[src/rtl/conv_pkg.sv]
// Shared definitions for the dilated conv1d layer: default element geometry,
// scheduler states and the 4.12 fixed-point bounds used by conv1d.
package conv_pkg;

  localparam int W_DEF = 16;
  localparam int D_DEF = 8;

  // 4.12 format bounds: -8.0 and 7.999755859375
  localparam logic signed [15:0] FX_MIN = 16'sh8000;
  localparam logic signed [15:0] FX_MAX = 16'sh7fff;

  typedef enum logic [1:0] {
    S_IDLE,
    S_KICK,
    S_WAIT,
    S_HOLD
  } sched_state_t;

endpackage

[src/rtl/tap_cache.sv]
// Circular activation cache of depth 3K+1 producing the four dilated taps,
// zero-masked until enough history has been written since reset.
module tap_cache
  import conv_pkg::*;
#(
  parameter int W        = W_DEF,
  parameter int D        = D_DEF,
  parameter int DILATION = 1
) (
  input  logic           clk,
  input  logic           rst,
  input  logic           we,
  input  logic [D*W-1:0] wdata,
  output logic [D*W-1:0] a0,
  output logic [D*W-1:0] a1,
  output logic [D*W-1:0] a2,
  output logic [D*W-1:0] a3
);

  localparam int N  = 3 * DILATION + 1;
  localparam int AW = $clog2(N);

  logic [D*W-1:0] mem [N];
  logic [AW-1:0]  wptr;
  logic [AW-1:0]  fill;

  function automatic logic [AW-1:0] back(input logic [AW-1:0] p, input int off);
    int s;
    s = int'(p) - off;
    if (s < 0) s = s + N;
    return AW'(s);
  endfunction

  // No reset on the RAM; history validity is tracked solely by fill.
  always_ff @(posedge clk) begin
    if (we) mem[wptr] <= wdata;
  end

  always_ff @(posedge clk or posedge rst) begin
    if (rst) begin
      a0   <= '0;
      a1   <= '0;
      a2   <= '0;
      a3   <= '0;
      wptr <= '0;
      fill <= '0;
    end else if (we) begin
      a3 <= wdata;
      a2 <= (int'(fill) >= DILATION)     ? mem[back(wptr, DILATION)]     : '0;
      a1 <= (int'(fill) >= 2 * DILATION) ? mem[back(wptr, 2 * DILATION)] : '0;
      // (wptr - 3K) mod N is the slot just ahead of wptr
      a0 <= (int'(fill) >= 3 * DILATION) ? mem[back(wptr, 3 * DILATION)] : '0;
      wptr <= (wptr == AW'(N - 1)) ? '0 : wptr + 1'b1;
      if (int'(fill) < 3 * DILATION) fill <= fill + 1'b1;
    end
  end

endmodule

[src/rtl/dilated_conv_scheduler.sv]
// Per-sample sequencer for one conv1d layer: capture taps, restart conv1d,
// wait for its result with a timeout, then hold it on a valid/ready output.
module dilated_conv_scheduler
  import conv_pkg::*;
#(
  parameter int W        = W_DEF,
  parameter int D        = D_DEF,
  parameter int DILATION = 1,
  parameter int TIMEOUT  = 64
) (
  input  logic           clk,
  input  logic           rst,
  input  logic [D*W-1:0] in_data,
  input  logic           in_v,
  output logic           in_ready,
  input  logic           apply_relu,
  output logic [D*W-1:0] conv_a0,
  output logic [D*W-1:0] conv_a1,
  output logic [D*W-1:0] conv_a2,
  output logic [D*W-1:0] conv_a3,
  output logic           conv_rst,
  output logic           conv_apply_relu,
  input  logic [D*W-1:0] conv_out,
  input  logic           conv_out_v,
  output logic [D*W-1:0] out_data,
  output logic           out_v,
  input  logic           out_ready,
  output logic           err
);

  localparam int TW = (TIMEOUT > 1) ? $clog2(TIMEOUT) : 1;

  sched_state_t   state_q, state_d;
  logic [TW-1:0]  cnt_q, cnt_d;
  logic [D*W-1:0] out_data_d;
  logic           out_v_d;
  logic           err_d;
  logic           accept;

  assign accept = (state_q == S_IDLE) && in_v;

  tap_cache #(
    .W        (W),
    .D        (D),
    .DILATION (DILATION)
  ) u_cache (
    .clk   (clk),
    .rst   (rst),
    .we    (accept),
    .wdata (in_data),
    .a0    (conv_a0),
    .a1    (conv_a1),
    .a2    (conv_a2),
    .a3    (conv_a3)
  );

  always_ff @(posedge clk or posedge rst) begin
    if (rst) begin
      state_q  <= S_IDLE;
      cnt_q    <= '0;
      out_data <= '0;
      out_v    <= 1'b0;
      err      <= 1'b0;
    end else begin
      state_q  <= state_d;
      cnt_q    <= cnt_d;
      out_data <= out_data_d;
      out_v    <= out_v_d;
      err      <= err_d;
    end
  end

  always_ff @(posedge clk or posedge rst) begin
    if (rst)         conv_apply_relu <= 1'b0;
    else if (accept) conv_apply_relu <= apply_relu;
  end

  always_comb begin
    state_d    = state_q;
    cnt_d      = cnt_q;
    out_data_d = out_data;
    out_v_d    = out_v;
    err_d      = err;
    in_ready   = (state_q == S_IDLE);
    conv_rst   = (state_q != S_WAIT);
    case (state_q)
      S_IDLE: if (in_v) state_d = S_KICK;
      S_KICK: begin
        cnt_d   = '0;
        state_d = S_WAIT;
      end
      S_WAIT: begin
        if (conv_out_v) begin
          out_data_d = conv_out;
          out_v_d    = 1'b1;
          cnt_d      = '0;
          state_d    = S_HOLD;
        end else if (cnt_q == TW'(TIMEOUT - 1)) begin
          // Emit a zero result so the downstream pipeline keeps moving.
          err_d      = 1'b1;
          out_data_d = '0;
          out_v_d    = 1'b1;
          cnt_d      = '0;
          state_d    = S_HOLD;
        end else begin
          cnt_d = cnt_q + 1'b1;
        end
      end
      S_HOLD: begin
        if (out_ready) begin
          out_v_d = 1'b0;
          state_d = S_IDLE;
        end
      end
      default: state_d = S_IDLE;
    endcase
  end

endmodule

[config.mk]
export PLATFORM = asap7
export DESIGN_NAME = dilated_conv_scheduler
export DESIGN_NICKNAME = d
export VERILOG_FILES = /design/src/rtl/conv_pkg.sv /design/src/rtl/tap_cache.sv /design/src/rtl/dilated_conv_scheduler.sv
export SDC_FILE = /design/constraint.sdc
export NUM_CORES = 2
export LEC_CHECK = 0
export BUFFER_PORTS_ARGS = -buffer_cell BUFx2_ASAP7_75t_R
export CAP_MARGIN = 25
export CORE_UTILIZATION = 35
export CORNER = BC
export CTS_CLUSTER_DIAMETER = 10
export DETAILED_ROUTE_END_ITERATION = 6
export RECOVER_POWER = 25
export REMOVE_ABC_BUFFERS = 1
export SLEW_MARGIN = 20
export SYNTH_ARGS = -nofsm -noshare
export SYNTH_HDL_FRONTEND = slang
export SYNTH_SLANG_ARGS = --single-unit
[constraint.sdc]
# times in ps, capacitances in fF
create_clock -name clk -period 2420 [get_ports clk]
set_clock_uncertainty 10 [all_clocks]
set_input_delay 242 -clock clk [delete_from_list [all_inputs] [get_ports clk]]
set_output_delay 242 -clock clk [all_outputs]
set_load 0.5 [all_outputs]
==> results <==
- The delay of the slowest cell on the worst path is approximately 170 ps.
- The final design utilization is 40.5%.
- The post-synthesis sequential element count is 1167.
- In this run the clock root is driven by a BUFx16f_ASAP7_75t_R.
- The number of warnings reported in the yosys synthesis log is 1.
- The wire length of the first global-routing pass is 32800 um.
- The buffering stage count on the worst path with inverters included is 4.
- Setup repair after global routing left no endpoint under its margin.
- Entering global routing, the biggest net connects around 150 pins.
- After the last flow step, the layout net total stands at a little under 8k.
- In this run, the combinational gates consume 47.7% of the power.
- The top cell types in the final layout, fill and taps aside, are INVx1_ASAP7_75t_R (1037), BUFx2_ASAP7_75t_R (923), DFFASRHQNx1_ASAP7_75t_R (655), TIEHIx1_ASAP7_75t_R (655), AO21x1_ASAP7_75t_R (651).
- The maximum buffer depth of the clock tree is 3.
- The highest-delay cell along the critical path is AND3x1_ASAP7_75t_R.
- The area added between synthesis and finish is 15.1%.
- The run finished, with violations left.
- For this design the ratio of total power to cell area is ~4500 nW/um^2.
- For this run, the detailed router's first-pass iteration total came to 5.
- The switching power total is about 1500 uW.
- The routed wire length is around 23000 um.
- Buffers added to address setup during post-CTS repair amount to 0.
- The kind of end point of the critical path is a register.
- In the final layout, the share of cells above drive strength 1 is 35.8%.
- The number of buffers created by CTS is 78.
- Setup violations remaining at the end of the flow were counted as 0.
- The worst endpoint data arrival time is 958 ps.
- After synthesis the cells add up to between 800 and 900 sq um.
- The y dimension of the die is 50.8 um.
- The total count of max-transition violations in the final report came to roughly 290.
- The post-route antenna net violation count is 0.
- In this run the register-to-register setup slack is 1623 ps.
- Dividing the final minimum period by the clock period gives 37.0%.
- Clock-pin slew was measured on the worst setup and hold paths at 11 ps.
- The via count is 61.5k.
- The number of diodes is 0.
- Grouping stages by cell kind, the critical path spends the most delay in simple AND/OR/NAND/NOR gates.
- The number of rows in the core area is 180.
- The post-detailed-route wirelength per cell is 2.84 um.
- Along the worst path, the maximum fanout reaches 64.
- The worst hold path class is reg -> reg.
- The internal power of the cells totals 2860 uW.
- The number of buffers inserted for hold repair after clock tree synthesis is 0.
- The effective utilization at floorplan is a little over a third.
- The die covers 2580 sq um.
- The synthesized instance count is 6243.
- After routing, the total negative slack on setup checks comes to 0 ps.
- The fraction of registers with async set/reset is 56.1%.
- After synthesis, the netlist uses 31 different library cells.
- The fraction of power spent switching nets is 34.0%.
- The final critical delay including setup and external delays is 896 ps.
- Detailed placement ended at an HPWL of 14900 um.
- The sequential share of power is around a third.
- The count of final hold-check violations is 0.
- Leaving out fill and tap cells, the most frequent cell in the layout is INVx1_ASAP7_75t_R.
- The total overflow reported by the global router is 0.
- The checks that failed: max-capacitance violations, max-slew violations.
- The total routing resource utilization after global routing is 10.1%.
- The final routed DRC violation total is 0.
- VDD sags by at most 0.00209 V.
- The analysis attributes to cell leakage a power of between 0.5 and 0.6 uW.
- The worst-skew pair later-pin latency is 86 ps.
- The critical path start-end classification is in -> reg.
- Input and output buffers added on the ports amount to between 900 and 1k.
- The critical path goes through BUFx2, AND3x1, AND3x1, BUFx6f, BUFx16f, BUFx6f, NOR2x1, AO21x1.
- Timing would allow up to 1.12 GHz.
- After the first detailed-routing iteration, the DRC count stood at between 1.5k and 2k.
- At the pin with the least slew margin, the transition time is 573 ps.
- The type of origin of the critical path is a primary input.
- The via count of the first global-routing pass is about 53k.
- For this run, the leading register cell type out of synthesis is DFFASRHQNx1_ASAP7_75t_R.
- Routability-driven placement finished with a final weighted congestion of about 0.61.
- TritonCTS built the clock tree.
- The power share of the clock group is 18.4%.
- The core box area is 2370 sq um.
- The number of sinks on the clock net is 1167.
- Across the run, the number of max-cap violations was 5.
- The worst pin sits at a relative slew slack of -79.0%.
- Dividing the synthesized area by the synthesized cell count gives 0.134 sq um.
- Gates resized during post-CTS repair numbered 0.
- The register area share after synthesis is 47.7%.
- The required time of the worst setup path is 2481 ps.
- In the routed layout, each cell is associated on average with a via count of around 7.7.
- The H-tree depth is 3.
- The I/O pin total is about 910.
- The width of the die is 50.8 um.
## registers in the layout, indices dropped and copies added, names as in the netlist, 6 cells and up
register     count
out_data       128
cnt_q            6
u_cache.a0     128
u_cache.a3     128
u_cache.a2     128
u_cache.mem    512
u_cache.a1     128
## power by group through the flow
| stage | clock, uW | sequential [uW] | combinational [uW] |
|---|---|---|---|
| floorplan | 0 | 1680 | 3080 |
| global placement | 0 | 1490 | 2030 |
| detailed placement | 0 | 1490 | 2040 |
| CTS | 809 | 1470 | 2050 |
| global route | 831 | 1490 | 2170 |
| finish | 801 | 1470 | 2070 |
## cell type report
class | count | area, sq um
clock buffer | 100 | 37.9
clock inverter | 44 | 9.33
fill | 11360 | 1410
inverter | 1039 | 45.5
multi-input combinational | 3508 | 349
sequential | 1167 | 398
tap | 451 | 13.2
tie | 655 | 28.6
timing repair buffer | 991 | 79.5
## cell families after synthesis
family                 Yosys count  share of synthesized area [%]
XOR/XNOR                         3                         0.0577
AND/OR/NAND/NOR               1186                           12.7
AO/OA/AOI/OAI                 2319                           29.0
other                            1                        0.00524
buffers and inverters         1567                           10.5
flip-flops                    1167                           47.7
## metrics by stage
step	std cells	total power [uW]	cell area, sq um	setup slack (ps)	hold WS (ps)
CTS	7934	4330	955	1799	35.4
global route	7955	4490	960	1490	36.0
global placement	7787	3520	907	1748	34.8
floorplan	6369	4750	820	-3801	34.1
detailed placement	7790	3530	908	1705	34.8
finish	7955	4340	960	1524	35.2
## metal layers
layer | wire length [um] | global-route usage, % | vias to the layer above
M7 | 0 | 0 | -
M5 | 648 | 2.01 | 2
M6 | 1 | 0 | 0
M3 | 10800 | 20.3 | 3747
M1 | - | - | 22589
M2 | 8590 | 23.4 | 34650
M4 | 2560 | 3.65 | 507
## tightest hold or removal path, delay by kind of cell (launching register included)
kind,cells,cell delay [ps]
AO/OA/AOI/OAI,1,11
flip-flops,1,38
AND/OR/NAND/NOR,1,7
## synthesized netlist by cell type, drive strengths merged (3+ instances only)
master / n / share of area, %
AND2: 6 / 0.063
AND3: 7 / 0.087
AND4: 128 / 1.6
AO21: 771 / 8.3
AO22: 128 / 2.0
AO32: 129 / 1.8
BUF: 528 / 5.1
DFFASRHQN: 655 / 30
DFFHQN: 512 / 18
INV: 1039 / 5.4
NAND2: 645 / 6.8
NOR2: 256 / 2.7
OA21: 647 / 7.9
OA211: 641 / 9.0
OR2: 129 / 1.4
OR3: 9 / 0.094
OR4: 3 / 0.037
## path summary, 6_finish.rpt
path / from / to / depth (start not counted)
max in group asynchronous: rst / u_cache.a2[116] / 6
worst min-delay path: u_cache.mem[2][54] / u_cache.mem[2][54] / 2
worst min register to register: u_cache.mem[2][54] / u_cache.mem[2][54] / 2
worst max-delay path: in_v / u_cache.mem[0][45] / 8
worst max register to register: state_q[0] / u_cache.mem[0][45] / 7
min in group asynchronous: rst / u_cache.a1[92] / 2
(Power assumes the default switching activity.)
